[config.mk]
export PLATFORM = ihp-sg13g2
export DESIGN_NAME = fp_mul_normalize_flat
export DESIGN_NICKNAME = d
export VERILOG_FILES = /design/src/rtl/fp_mul_pkg.sv /design/src/rtl/fp_mul_normalize_if.sv /design/src/rtl/fp_mul_normalize_shl_48.sv /design/src/rtl/fp_mul_normalize.sv /design/src/flat_wrapper.sv
export SDC_FILE = /design/constraint.sdc
export NUM_CORES = 1
export LEC_CHECK = 0
export BUFFER_PORTS_ARGS = -buffer_cell sg13g2_buf_2
export CAP_MARGIN = 15
export CORE_AREA = 20 20 206 190
export DETAILED_ROUTE_END_ITERATION = 10
export DIE_AREA = 0 0 226 210
export MAX_ROUTING_LAYER = Metal4
export PLACE_DENSITY = 0.88
export REMOVE_ABC_BUFFERS = 1
export SETUP_SLACK_MARGIN = 0.3
export SYNTH_ARGS = -nofsm -noshare
export SYNTH_HDL_FRONTEND = slang
export SYNTH_SLANG_ARGS = --single-unit
[constraint.sdc]
create_clock -name i_clk -period 4.2 [get_ports i_clk]
set_input_delay 0.63 -clock i_clk [delete_from_list [all_inputs] [get_ports i_clk]]
set_output_delay 0.63 -clock i_clk [all_outputs]
set_load 0.01 [all_outputs]
[src/rtl/fp_mul_pkg.sv]
// Shared widths, constants and stage records for the multiplier normalize/round/pack back end.
package fp_mul_pkg;

    localparam int BIAS     = 127;
    localparam int EXP_MAX  = 255;
    localparam int MANT_W   = 48;
    localparam int FRAC_W   = 23;
    localparam int EXP_W    = 11;
    localparam int EXP_IN_W = 10;
    localparam int CNT_W    = 6;
    localparam int DATA_W   = 32;

    // S1 -> S2: normalized product without its leading (hidden) bit
    typedef struct packed {
        logic              valid;
        logic              sign;
        logic [EXP_W-1:0]  exp;
        logic [MANT_W-2:0] norm;
        logic              z;
    } s1_rec_t;

    // S2 -> S3: rounded fraction plus the bits that decide inexactness
    typedef struct packed {
        logic              valid;
        logic              sign;
        logic [EXP_W-1:0]  exp;
        logic [FRAC_W-1:0] frac;
        logic              g;
        logic              s;
        logic              z;
    } s2_rec_t;

    function automatic logic [DATA_W-1:0] pack_fp(input logic sign, input logic [7:0] e,
                                                  input logic [FRAC_W-1:0] f);
        return {sign, e, f};
    endfunction

endpackage

[src/rtl/fp_mul_normalize_if.sv]
// Upstream and downstream valid/ready handshakes of the normalize back end.
interface fp_mul_normalize_if;
    import fp_mul_pkg::*;

    logic                i_valid;
    logic                o_ready;
    logic                i_sign;
    logic [EXP_IN_W-1:0] i_exp;
    logic [MANT_W-1:0]   i_mant;
    logic [CNT_W-1:0]    i_count;
    logic                o_valid;
    logic                i_ready;
    logic [DATA_W-1:0]   o_data;
    logic                o_overflow;
    logic                o_underflow;
    logic                o_inexact;

    modport slave (
        input  i_valid, i_sign, i_exp, i_mant, i_count, i_ready,
        output o_ready, o_valid, o_data, o_overflow, o_underflow, o_inexact
    );

    modport master (
        output i_valid, i_sign, i_exp, i_mant, i_count, i_ready,
        input  o_ready, o_valid, o_data, o_overflow, o_underflow, o_inexact
    );

endinterface

[src/rtl/fp_mul_normalize_shl_48.sv]
// Six-level logarithmic left shifter; any amount of 48 or more yields zero.
module shl_48
    import fp_mul_pkg::*;
(
    input  logic [MANT_W-1:0] data,
    input  logic [CNT_W-1:0]  amt,
    output logic [MANT_W-1:0] result
);

    logic [CNT_W:0][MANT_W-1:0] stage;

    assign stage[0] = data;

    generate
        for (genvar gi = 0; gi < CNT_W; gi++) begin : g_level
            localparam int SH = 1 << gi;
            assign stage[gi+1] = amt[gi] ? {stage[gi][MANT_W-1-SH:0], {SH{1'b0}}} : stage[gi];
        end
    endgenerate

    assign result = (amt >= CNT_W'(MANT_W)) ? '0 : stage[CNT_W];

endmodule

[src/rtl/fp_mul_normalize.sv]
// Normalize, round-to-nearest-even and pack a 48-bit significand product into binary32.
// Three-stage elastic pipeline; every stage advances together whenever the output can move.
module fp_mul_normalize
    import fp_mul_pkg::*;
(
    input  logic                i_clk,
    input  logic                i_rst,
    fp_mul_normalize_if.slave   bus
);

    localparam logic signed [EXP_W-1:0] EXP_MAX_S = EXP_W'(EXP_MAX);

    s1_rec_t           s1_reg, s1_next;
    s2_rec_t           s2_reg, s2_next;
    logic              out_valid_reg;
    logic [DATA_W-1:0] out_data_reg, out_data_next;
    logic              ovf_reg, ovf_next;
    logic              unf_reg, unf_next;
    logic              inx_reg, inx_next;

    logic              adv;
    logic [CNT_W-1:0]  cnt_sat;
    logic [MANT_W-1:0] norm_s0;
    logic              lead_unused;

    assign adv         = ~out_valid_reg | bus.i_ready;
    assign bus.o_ready = adv;
    assign cnt_sat     = (bus.i_count > CNT_W'(MANT_W)) ? CNT_W'(MANT_W) : bus.i_count;

    shl_48 u_shl (
        .data   (bus.i_mant),
        .amt    (cnt_sat),
        .result (norm_s0)
    );

    // The leading one lands on bit 47 and is implied in the packed result
    assign lead_unused = norm_s0[MANT_W-1];

    always_comb begin
        s1_next       = '0;
        s1_next.valid = bus.i_valid;
        s1_next.sign  = bus.i_sign;
        s1_next.exp   = {bus.i_exp[EXP_IN_W-1], bus.i_exp} + EXP_W'(1)
                        - {{(EXP_W-CNT_W){1'b0}}, cnt_sat};
        s1_next.norm  = norm_s0[MANT_W-2:0];
        s1_next.z     = (cnt_sat == CNT_W'(MANT_W));
    end

    logic [FRAC_W-1:0] frac_raw;
    logic [FRAC_W-1:0] frac_rnd;
    logic              guard_bit;
    logic              sticky_bit;
    logic              round_up;
    logic              carry;

    always_comb begin
        frac_raw   = s1_reg.norm[MANT_W-2 -: FRAC_W];
        guard_bit  = s1_reg.norm[MANT_W-2-FRAC_W];
        sticky_bit = |s1_reg.norm[MANT_W-3-FRAC_W:0];
        round_up   = guard_bit & (sticky_bit | frac_raw[0]);
        // An all-ones fraction wraps to zero here, which is exactly the post-carry fraction
        {carry, frac_rnd} = {1'b0, frac_raw} + {{FRAC_W{1'b0}}, round_up};

        s2_next       = '0;
        s2_next.valid = s1_reg.valid;
        s2_next.sign  = s1_reg.sign;
        s2_next.exp   = s1_reg.exp + {{(EXP_W-1){1'b0}}, carry};
        s2_next.frac  = frac_rnd;
        s2_next.g     = guard_bit;
        s2_next.s     = sticky_bit;
        s2_next.z     = s1_reg.z;
    end

    always_comb begin
        out_data_next = pack_fp(s2_reg.sign, s2_reg.exp[7:0], s2_reg.frac);
        ovf_next      = 1'b0;
        unf_next      = 1'b0;
        inx_next      = s2_reg.g | s2_reg.s;
        if (s2_reg.z) begin
            out_data_next = pack_fp(s2_reg.sign, 8'h00, '0);
            inx_next      = 1'b0;
        end else if ($signed(s2_reg.exp) >= EXP_MAX_S) begin
            out_data_next = pack_fp(s2_reg.sign, 8'hFF, '0);
            ovf_next      = 1'b1;
            inx_next      = 1'b1;
        end else if ($signed(s2_reg.exp) <= $signed(EXP_W'(0))) begin
            out_data_next = pack_fp(s2_reg.sign, 8'h00, '0);
            unf_next      = 1'b1;
            inx_next      = 1'b1;
        end
    end

    always_ff @(posedge i_clk or posedge i_rst) begin
        if (i_rst) begin
            s1_reg        <= '0;
            s2_reg        <= '0;
            out_valid_reg <= 1'b0;
            out_data_reg  <= '0;
            ovf_reg       <= 1'b0;
            unf_reg       <= 1'b0;
            inx_reg       <= 1'b0;
        end else if (adv) begin
            s1_reg        <= s1_next;
            s2_reg        <= s2_next;
            out_valid_reg <= s2_reg.valid;
            out_data_reg  <= out_data_next;
            ovf_reg       <= ovf_next;
            unf_reg       <= unf_next;
            inx_reg       <= inx_next;
        end
    end

    assign bus.o_valid     = out_valid_reg;
    assign bus.o_data      = out_data_reg;
    assign bus.o_overflow  = ovf_reg;
    assign bus.o_underflow = unf_reg;
    assign bus.o_inexact   = inx_reg;

endmodule

[src/flat_wrapper.sv]
// flat-port wrapper written by rule: the top's interface ports become plain ports
module fp_mul_normalize_flat import fp_mul_pkg::*;
  (i_clk, i_rst, bus_i_valid, bus_i_sign, bus_i_exp, bus_i_mant, bus_i_count, bus_i_ready, bus_o_ready, bus_o_valid, bus_o_data, bus_o_overflow, bus_o_underflow, bus_o_inexact);
  fp_mul_normalize_if bus_i ();
  input  logic i_clk;
  input  logic i_rst;
  input wire logic [$bits(bus_i.i_valid)-1:0] bus_i_valid;
  input wire logic [$bits(bus_i.i_sign)-1:0] bus_i_sign;
  input wire logic [$bits(bus_i.i_exp)-1:0] bus_i_exp;
  input wire logic [$bits(bus_i.i_mant)-1:0] bus_i_mant;
  input wire logic [$bits(bus_i.i_count)-1:0] bus_i_count;
  input wire logic [$bits(bus_i.i_ready)-1:0] bus_i_ready;
  output wire logic [$bits(bus_i.o_ready)-1:0] bus_o_ready;
  output wire logic [$bits(bus_i.o_valid)-1:0] bus_o_valid;
  output wire logic [$bits(bus_i.o_data)-1:0] bus_o_data;
  output wire logic [$bits(bus_i.o_overflow)-1:0] bus_o_overflow;
  output wire logic [$bits(bus_i.o_underflow)-1:0] bus_o_underflow;
  output wire logic [$bits(bus_i.o_inexact)-1:0] bus_o_inexact;
  assign bus_i.i_valid = bus_i_valid;
  assign bus_i.i_sign = bus_i_sign;
  assign bus_i.i_exp = bus_i_exp;
  assign bus_i.i_mant = bus_i_mant;
  assign bus_i.i_count = bus_i_count;
  assign bus_i.i_ready = bus_i_ready;
  assign bus_o_ready = bus_i.o_ready;
  assign bus_o_valid = bus_i.o_valid;
  assign bus_o_data = bus_i.o_data;
  assign bus_o_overflow = bus_i.o_overflow;
  assign bus_o_underflow = bus_i.o_underflow;
  assign bus_o_inexact = bus_i.o_inexact;
  fp_mul_normalize u_core (.i_clk(i_clk), .i_rst(i_rst), .bus(bus_i));
endmodule
==> out/metrics.yaml, run 1 <==
cells_and_area:
  mostFrequentLayoutCells: "155 x o21ai_1, 136 x dfrbpq_1, 130 x buf_1"
  design_area_sq_um: 19400
  largest_register_ffs: 39
  drive_gt1_frac: 0.120
  mostFrequentLayoutCell: "o21ai_1"
  fillers: 1551
  final_nets: 1394
  register_area_sq_um: 6660
  diodes: 0
  fin_cells: 1331
  multi_input_area_sq_um: 8900
  syn_to_final_growth_pct: 15.6
die:
  rows: 44
  start_util: 0.543
  dieArea_sq_um: 47500
  core-area_sq_um: 30900
  die_w_um: 226
  dieHeight_um: 210
  io_pins: 106
  nWellTaps: 0
detailed_routing:
  ant_nets: 0
  first_pass_iters: 5
  drt_iter0_drc: 604
  vias: 9240
  avgRoutedWirePerCell_um: 27.5
  post_drt_via_cell_ratio: 6.94
  drc: 0
  finalWirelength_mm: 36.6
timing:
  setup_viol: 0
  rsz0062_at_grt: "no"
  finalCritPeriodShare: 0.583
  worst_slew_pin_slew_ns: 0.469
  fin_crit_ns: 2.45
  fmax_mhz: 408
  finClkSkew_ns: 0.00831
  drv_fanout: 1
  slew_violations: 0
  hold_viol_final: 0
  max-slew-margin-rel: 0.813
placed_design:
  hpwl_mm: 28.3
  dp.cells: 1274
  routabilityCongestion: 0.699
  io_buffers: 104
  place_area_sq_um: 17800
worst_setup_path:
  crit_type: "primary input to flip-flop"
  start_kind: "primary input"
  cp-end-kind: "flip-flop"
  critical_path.max_fanout: 8
  required_ns: 4.43
  worst_ep_arrival_time_ns: 2.67
  crit_path_max_incr_delay_ns: 0.31
  crit_path_cell_trace: "buf_2 > buf_1 > and2_1 > nor2_2 > buf_1 > buf_1 > mux4_1 > nand2_1 > o21ai_1 > mux2_1 > a221oi_1 > a21oi_1"
  crit_path_frequent_cell: "buf_1"
  critPathSlowestCell: "mux4_1"
power_and_ir_drop:
  p_leak_nw: 846
  powerDensity_nw_per_um2: 249
  irDropWorstVdd_mv: 3.70
  power_mw: 4.83
global_routing:
  grt_start_max_net_pins: 17
  antenna_found_initial: 0
  grt_pass1_vias: 8952
  grt_overflow: 0
  grt_usage: 0.138
  grt_pass1_wl_mm: 57.7
clock_network:
  htreeDepth: 5
  cts-root-buf: "buf_8"
  clockBufferDepth: 3
  path_clk_slew_ns: 0.03
  ctsResizeCount: 0
  clk_latency_ns: 0.36
  clock-sinks: 136
  cts_setup_buffers: 0
  ctsHoldBuffers: 0
  numCtsBuffers: 49
  cts_tree: "done"
synthesis:
  ys_seq_area_frac: 0.397
  synthCells: 1139
  syn_area_per_cell_sq_um: 14.7
  ys.warnings.count: 1
  ys_ff_latch: 136
  syn_area_sq_um: 16800
  synth_cell_types: 33
run_status:
  status: "finished with violations"
  violations: "fanout limit"
hold_path:
  hp-class: "flip-flop to flip-flop"
flow_run:
  drv_cap: 0
==> layout make-up <==
cell class / instances / share of cell area
inverters: 70 / 0.0197
flip-flops and latches: 136 / 0.344
clock inverters: 8 / 0.00225
multi-input cells: 834 / 0.459
clock buffers: 49 / 0.0776
repair buffers: 234 / 0.0974
==> kinds of logic (layout without fill, tap and decap cells) <==
family                    count (synthesis)  count (layout)  share of synthesized area
and+or+nand+nor                         364             364                      0.185
xor gates and xnor gates                 45              45                     0.0390
DFF                                     136             136                      0.397
muxes                                    67              67                     0.0892
buffers and inverters                   169             361                     0.0719
AOI/OAI and AO/OA                       358             358                      0.218
==> per-stage QoR <==
step | hold WS (ns) | worst slack, ns | utilization | setup TNS [ns]
global route | 0.294 | 1.56 | 0.627 | 0
finish | 0.282 | 1.75 | 0.627 | 0
detailed placement | 0.277 | 1.44 | 0.577 | 0
floorplan | 0.262 | -2.47 | - | -130.82
global placement | 0.272 | 1.48 | 0.577 | 0
CTS | 0.284 | 1.79 | 0.627 | 0
==> where the power goes <==
part	total (mW)	switching [mW]	internal, mW
logic	0.875	0.511	0.364
registers	2.36	0.162	2.20
clock network	1.59	0.458	1.13
total	4.83	1.13	3.70
==> synthesized netlist by cell type <==
cell / count / area [sq um]
a221oi_1: 40 / 581
a22oi_1: 70 / 759
xor2_1: 16 / 232
nor2_1: 77 / 559
nor4_2: 1 / 21.8
or3_1: 1 / 12.7
nor2b_1: 14 / 127
nand4_1: 11 / 120
and2_1: 37 / 336
a21oi_1: 76 / 689
xnor2_1: 29 / 421
nor4_1: 22 / 240
a21o_1: 17 / 216
and3_1: 4 / 50.8
nor3_1: 23 / 209
nand3b_1: 2 / 25.4
nand2_1: 113 / 820
and4_1: 2 / 29.0
o21ai_1: 155 / 1410
buf_8: 2 / 47.2
nor2_2: 2 / 21.8
buf_2: 20 / 181
inv_1: 70 / 381
or2_1: 13 / 118
mux2_1: 53 / 962
nor3_2: 3 / 49.0
mux4_1: 14 / 533
dfrbpq_1: 136 / 6660
nand3_1: 19 / 172
and4_2: 1 / 16.3
buf_1: 72 / 523
buf_4: 5 / 72.6
nand2b_1: 19 / 172
==> layer usage <==
layer / part of all wire / GRT usage / wire length, um / up-vias
Metal1: - / - / - / 4543
Metal2: 0.48 / 0.246 / 17600 / 4299
Metal3: 0.46 / 0.162 / 16900 / 398
Metal4: 0.058 / 0.00129 / 2110 / 0
Metal5: 0 / - / 0 / -
==> worst max-delay path, delay by kind of cell <==
family,cells,cell delay (ns)
buffers and inverters,4,0.77
and+or+nand+nor,3,0.38
muxes,2,0.46
AOI/OAI and AO/OA,3,0.45
==> path summary, 6_finish.rpt <==
kind / startpoint / end / slack [ns] / depth (start not counted)
setup / recovery: bus_i_count[5] / u_core.frac_raw[13] / 1.75 / 12
hold / removal: u_core.s1_reg[3] / u_core.s1_reg[3] / 0.28 / 2
setup reg to reg: u_core.frac_raw[0] / u_core.s2_reg[25] / 2.26 / 8
hold reg to reg: u_core.s1_reg[3] / u_core.s1_reg[3] / 0.28 / 2
max in group asynchronous: i_rst / u_core.s1_reg[3] / 2.49 / 6
min in group asynchronous: i_rst / u_core.s2_reg[28] / 0.65 / 2
(Power assumes the default switching activity.)
==> run 2, diff against run 1 <==
Clock period 4.2 ns to 2.3 ns, I/O delays scaled along.
==> out/metrics.yaml, run 2 (same netlist as run 1, synthesis figures left out) <==
run_status:
  status: "finished with violations"
  violations: "fanout limit"
die:
  rows: 44  # unchanged
  io_pins: 106  # unchanged
  nWellTaps: 0  # unchanged
  core-area_sq_um: 30900  # unchanged
  die_w_um: 226  # unchanged
  dieArea_sq_um: 47500  # unchanged
  start_util: 0.543  # unchanged
  dieHeight_um: 210  # unchanged
timing:
  max-slew-margin-rel: 0.828  # +0.0149
  drv_fanout: 1  # unchanged
  fmax_mhz: 546
  setup_viol: 0  # unchanged
  fin_crit_ns: 1.83
  slew_violations: 0  # unchanged
  worst_slew_pin_slew_ns: 0.432  # -0.0373 ns
  hold_viol_final: 0  # unchanged
  rsz0062_at_grt: "no"
  finalCritPeriodShare: 0.797
  finClkSkew_ns: 0.0114  # +0.00313 ns
  layout_setup_ws_ns: 0.468  # -1.28 ns
  whs_ns: 0.174  # -0.108 ns
detailed_routing:
  first_pass_iters: 5  # unchanged
  wl_metal3_mm: 17.0  # +0.86%
  drt_iter0_drc: 750  # +24%
  vias: 9415  # +1.9%
  wl_metal4_mm: 2.53  # +20%
  avgRoutedWirePerCell_um: 27.8  # +1.0%
  post_drt_via_cell_ratio: 6.95  # +0.16%
  metal2Wirelength_mm: 18.1  # +2.5%
  drc: 0  # unchanged
  ant_nets: 0  # unchanged
  finalWirelength_mm: 37.6  # +2.8%
cells_and_area:
  fin_cells: 1354  # +1.7%
  final_nets: 1417  # +1.6%
  mostFrequentLayoutCells: "155 x o21ai_1, 139 x buf_1, 136 x dfrbpq_1"
  diodes: 0  # unchanged
  syn_to_final_growth_pct: 16.9
  largest_register_ffs: 39  # unchanged
  drive_gt1_frac: 0.129  # +0.00904
  mostFrequentLayoutCell: "o21ai_1"
global_routing:
  grt_overflow: 0  # unchanged
  grt_pass1_vias: 9115  # +1.8%
  grt_pass1_wl_mm: 59.4  # +2.9%
  grt_usage: 0.143  # +0.00445
  grt_start_max_net_pins: 17  # unchanged
  antenna_found_initial: 0  # unchanged
clock_network:
  path_clk_slew_ns: 0.02  # about the same
  htreeDepth: 5  # unchanged
  clock-sinks: 136  # unchanged
  cts_tree: "done"
  cts-root-buf: "buf_8"
  clk_latency_ns: 0.37  # about the same
  clockBufferDepth: 3  # unchanged
  numCtsBuffers: 49  # unchanged
hold_path:
  hp-class: "primary input to flip-flop"
power_and_ir_drop:
  p_leak_nw: 847  # about the same
  powerDensity_nw_per_um2: 452  # +81%
  power_mw: 8.85  # +83%
  irDropWorstVdd_mv: 7.15  # +93%
worst_setup_path:
  worst_ep_arrival_time_ns: 1.49  # -1.18 ns
  start_kind: "flip-flop"
  crit_type: "flip-flop to output port"
  cp-end-kind: "output port"
  required_ns: 1.96  # -2.47 ns
  critical_path.max_fanout: 8  # unchanged
placed_design:
  hpwl_mm: 29.4  # +4.0%
  routabilityCongestion: 0.702  # +0.43%
  pre_cts_ws_ns: 0.166  # -1.27 ns
  io_buffers: 104  # unchanged
  dp.cells: 1295  # +1.6%
flow_run:
  drv_cap: 0  # unchanged
run 2: cell type report:
class | count | area [sq um]
Fill cell | 1514 | 11300
Multi-Input combinational cell | 834 | 8900
Sequential cell | 136 | 6660
Timing Repair Buffer | 257 | 2100
Clock buffer | 49 | 1500
Inverter | 70 | 383
Clock inverter | 8 | 43.5
run 2: report_power, final:
group / internal (mW) / switching (mW) / total (mW)
registers: 4.02 / 0.299 / 4.32
logic: 0.677 / 0.948 / 1.62
clock network: 2.07 / 0.838 / 2.91
run 2: what timing repair did:
action	in CTS	in global routing
hold endpoints to repair	0	0
gates resized for setup	0	1
hold buffers	0	0
endpoints found under the setup margin	0	4
setup buffers	0	2
run 2: worst max-delay path, cell delays in order, from the launching register on:
cell	delay, ns
dfrbpq_1	0.17
nor2b_1	0.36
inv_2	0.23
buf_1	0.22
buf_2	0.14
run 2: per-stage QoR:
stage	utilization	cell area, sq um	TNS [ns]
after floorplan	-	15900	-430.04
after global placement	0.584	18000	0
after detailed placement	0.584	18000	0
after CTS	0.634	19600	0
after global routing	0.634	19600	0
final	0.634	19600	0
run 2: worst paths after layout:
check,start,to,slack (ns),cells after the start
worst min-delay path,bus_i_valid,u_core.s1_reg[60],0.17,2
min in group asynchronous,i_rst,u_core.bus.o_data[31],0.35,2
worst max register to register,u_core.bus.o_valid,u_core.frac_raw[11],0.53,8
max in group asynchronous,i_rst,u_core.s2_reg[10],1.30,5
worst max-delay path,u_core.bus.o_valid,bus_o_ready,0.47,4
worst min register to register,u_core.s2_reg[38],u_core.bus.o_valid,0.28,1
run 2: layer usage:
metal   track usage  up-vias  share of wire
Metal1            -     4594              -
Metal5            -        -              0
Metal2        0.255     4339           0.48
Metal4      0.00441        0          0.067
Metal3        0.163      482           0.45
==> run 3, diff against run 2 <==
Settings changed: ABC_AREA from default to 1, CORE_AREA 20 20 206 190 to 20 20 202 187, DIE_AREA 0 0 226 210 to 0 0 222 207, PLACE_DENSITY 0.88 to 0.9.
Clock period 2.3 ns to 1.63 ns, I/O delays scaled along.
==> out/metrics.yaml, run 3 <==
cells_and_area:
  diodes: 0  # unchanged
  mostFrequentLayoutCells: "346 x buf_1, 179 x o21ai_1, 161 x nand2_1"
  utilization: 0.763  # +0.129
  largest_register_ffs: 39  # unchanged
  final_nets: 1800  # +27%
  syn_to_final_growth_pct: 42.9
  mostFrequentLayoutCell: "buf_1"
  drive_gt1_frac: 0.229  # +0.0999
synthesis:
  netlist_top_cells_area: "dfrbpq_1 42%, o21ai_1 10%, nand2_1 9.7%"
  ys_ff_latch: 136  # unchanged
  synth_most_common_cell: "nand2_1"
  syn_area_per_cell_sq_um: 13.0  # -12%
  ys.flop_type: "dfrbpq_1"
  ys.warnings.count: 1  # unchanged
  netlist.area_leader.share: 0.423  # +0.0255
  yosysTopAreaCell: "dfrbpq_1"
  synthCells: 1210  # +6.2%
  synth_cell_types: 25  # -24%
  synthTopCellsByCount: "211 x nand2_1, 179 x o21ai_1, 142 x inv_1"
  ys_seq_area_frac: 0.423  # +0.0255
  syn_area_sq_um: 15800  # -6.0%
worst_setup_path:
  critical_path.max_fanout: 2  # -6
  required_ns: 1.86  # -0.10 ns
  crit_type: "flip-flop to flip-flop"
  cp-end-kind: "flip-flop"
  start_kind: "flip-flop"
  worst_ep_arrival_time_ns: 2.77  # +1.28 ns
detailed_routing:
  post_drt_via_cell_ratio: 6.70  # -3.6%
  wl_metal3_mm: 18.8  # +11%
  dr.max_layer_used: "Metal4"
  metal2Wirelength_mm: 23.8  # +31%
  avgRoutedWirePerCell_um: 29.5  # +6.0%
  finalWirelength_mm: 51.2  # +36%
  wl_metal4_mm: 8.56  # +240%
  first_pass_iters: 4  # -1
  ant_nets: 0  # unchanged
  vias: 11640  # +24%
  drt_iter0_drc: 1248  # +66%
  drc: 0  # unchanged
power_and_ir_drop:
  power_mw: 13.3  # +51%
  powerDensity_nw_per_um2: 592  # +31%
  p_comb_frac: 0.232  # +0.048
  irDropWorstVdd_mv: 12.3  # +72%
  seqPwrFrac: 0.448  # -0.040
  intPower_mw: 9.77  # +44%
  p_leak_nw: 663  # -22%
  pwr-share-clk: 0.320  # -0.008
  switching_share: 0.267  # +0.0317
  power_switching_mw: 3.56  # +71%
clock_network:
  cts-root-buf: "buf_8"
  htreeDepth: 5  # unchanged
  clk_latency_ns: 0.37  # about the same
  clock-sinks: 136  # unchanged
  clockBufferDepth: 3  # unchanged
  path_clk_slew_ns: 0.03  # about the same
  numCtsBuffers: 49  # unchanged
  ctsHoldBuffers: 0  # unchanged
  cts_tree: "done"
timing:
  drv_fanout: 1  # unchanged
  slew_violations: 0  # unchanged
  rsz0062_at_grt: "yes"
  setup_viol: 24  # +24
  layout_setup_ws_ns: -0.913  # -1.38 ns
  hold_viol_final: 0  # unchanged
  finalCritPeriodShare: 1.56
  worst_slew_pin_slew_ns: 0.296  # -0.136 ns
  finClkSkew_ns: 0.0100  # -0.00142 ns
  fmax_mhz: 393
  max-slew-margin-rel: 0.882  # +0.0542
  whs_ns: 0.0767  # -0.0972 ns
  fin_crit_ns: 2.54
placed_design:
  routabilityCongestion: 0.708  # +0.90%
  hpwl_mm: 29.1  # -1.1%
  io_buffers: 104  # unchanged
global_routing:
  grt_start_max_net_pins: 17  # unchanged
  grt_pass1_vias: 10109  # +11%
  antenna_found_initial: 0  # unchanged
  grt_usage: 0.176  # +0.0328
  grt_pass1_wl_mm: 68.2  # +15%
  grt_overflow: 0  # unchanged
die:
  core-area_sq_um: 29500  # -4.5%
  io_pins: 106  # unchanged
  dieArea_sq_um: 46000  # -3.2%
  dieHeight_um: 207  # -1.4%
  start_util: 0.534  # -0.00855
  die_w_um: 222  # -1.8%
  nWellTaps: 0  # unchanged
  rows: 43  # -2.3%
run_status:
  violations: "fanout limit, setup timing"
  status: "finished with violations"
hold_path:
  hp-class: "primary input to flip-flop"
flow_run:
  drv_cap: 0  # unchanged
==> run 3: worst paths after layout <==
check | startpoint | end | slack, ns | cells after the start
worst max-delay path | u_core.frac_raw[1] | u_core.s2_reg[33] | -0.91 | 17
worst min-delay path | bus_i_valid | u_core.s1_reg[60] | 0.08 | 2
worst max register to register | u_core.frac_raw[1] | u_core.s2_reg[33] | -0.91 | 17
worst min register to register | u_core.bus.o_data[2] | u_core.bus.o_data[2] | 0.28 | 2
max in group asynchronous | i_rst | u_core.frac_raw[19] | 0.72 | 4
min in group asynchronous | i_rst | u_core.frac_raw[17] | 0.31 | 2
==> run 3: cell families after synthesis <==
group	after synthesis	synth area share
AOI/OAI and AO/OA	283	0.169
xor gates and xnor gates	27	0.0249
buffers and inverters	217	0.0847
DFF	136	0.423
muxes	21	0.0242
and+or+nand+nor	526	0.274
==> run 3: layout make-up <==
class                           count  area (sq um)
Inverter                          142           831
Multi-Input combinational cell    857          8240
Timing Repair Buffer              545          5230
Fill cell                        1107          6980
Sequential cell                   136          6670
Clock inverter                      8          43.5
Clock buffer                       49          1500
==> run 3: layer usage <==
metal,up-vias,GRT usage
Metal3,1172,0.175
Metal1,5144,-
Metal5,-,-
Metal4,0,0.0120
Metal2,5324,0.341
==> run 3: repair_timing <==
action / CTS / global route
pin swaps: 70 / 86
setup buffers: 68 / 55
setup endpoints to repair: 88 / 107
gates resized for setup: 124 / 132
==> run 3: stage by stage <==
step | worst slack [ns] | area [sq um] | cells | TNS (ns)
floorplan | -3.79 | 15200 | 1135 | -538.45
global placement | -0.376 | 18600 | 1553 | -5.51
detailed placement | -0.494 | 18700 | 1557 | -16.80
CTS | -0.478 | 21500 | 1682 | -4.69
global route | -0.974 | 22500 | 1737 | -13.94
finish | -0.913 | 22500 | 1737 | -11.68
==> run 3: power groups by stage <==
stage | Clock, mW | Sequential (mW) | Combinational [mW]
2_1_floorplan | 0 | 5.91 | 1.38
3_3_place_gp | 0 | 5.87 | 2.30
3_5_place_dp | 0 | 5.91 | 2.41
4_1_cts | 4.17 | 5.92 | 2.66
5_1_grt | 4.40 | 6.02 | 3.31
6_report | 4.26 | 5.98 | 3.09
==> run 3: worst max-delay path: stages (launching register included) <==
cell and delay [ns]:
dfrbpq_1 0.20, inv_1 0.07, nor3_2 0.13, nand4_1 0.20, nor3_2 0.13, nand4_1 0.17
nor3_2 0.12, nand4_1 0.20, nor3_2 0.15, nand4_1 0.22, nor3_2 0.14, nand3_1 0.16
buf_1 0.11, buf_2 0.09, buf_8 0.08, nand2_2 0.03, nand3_1 0.12, o21ai_1 0.09
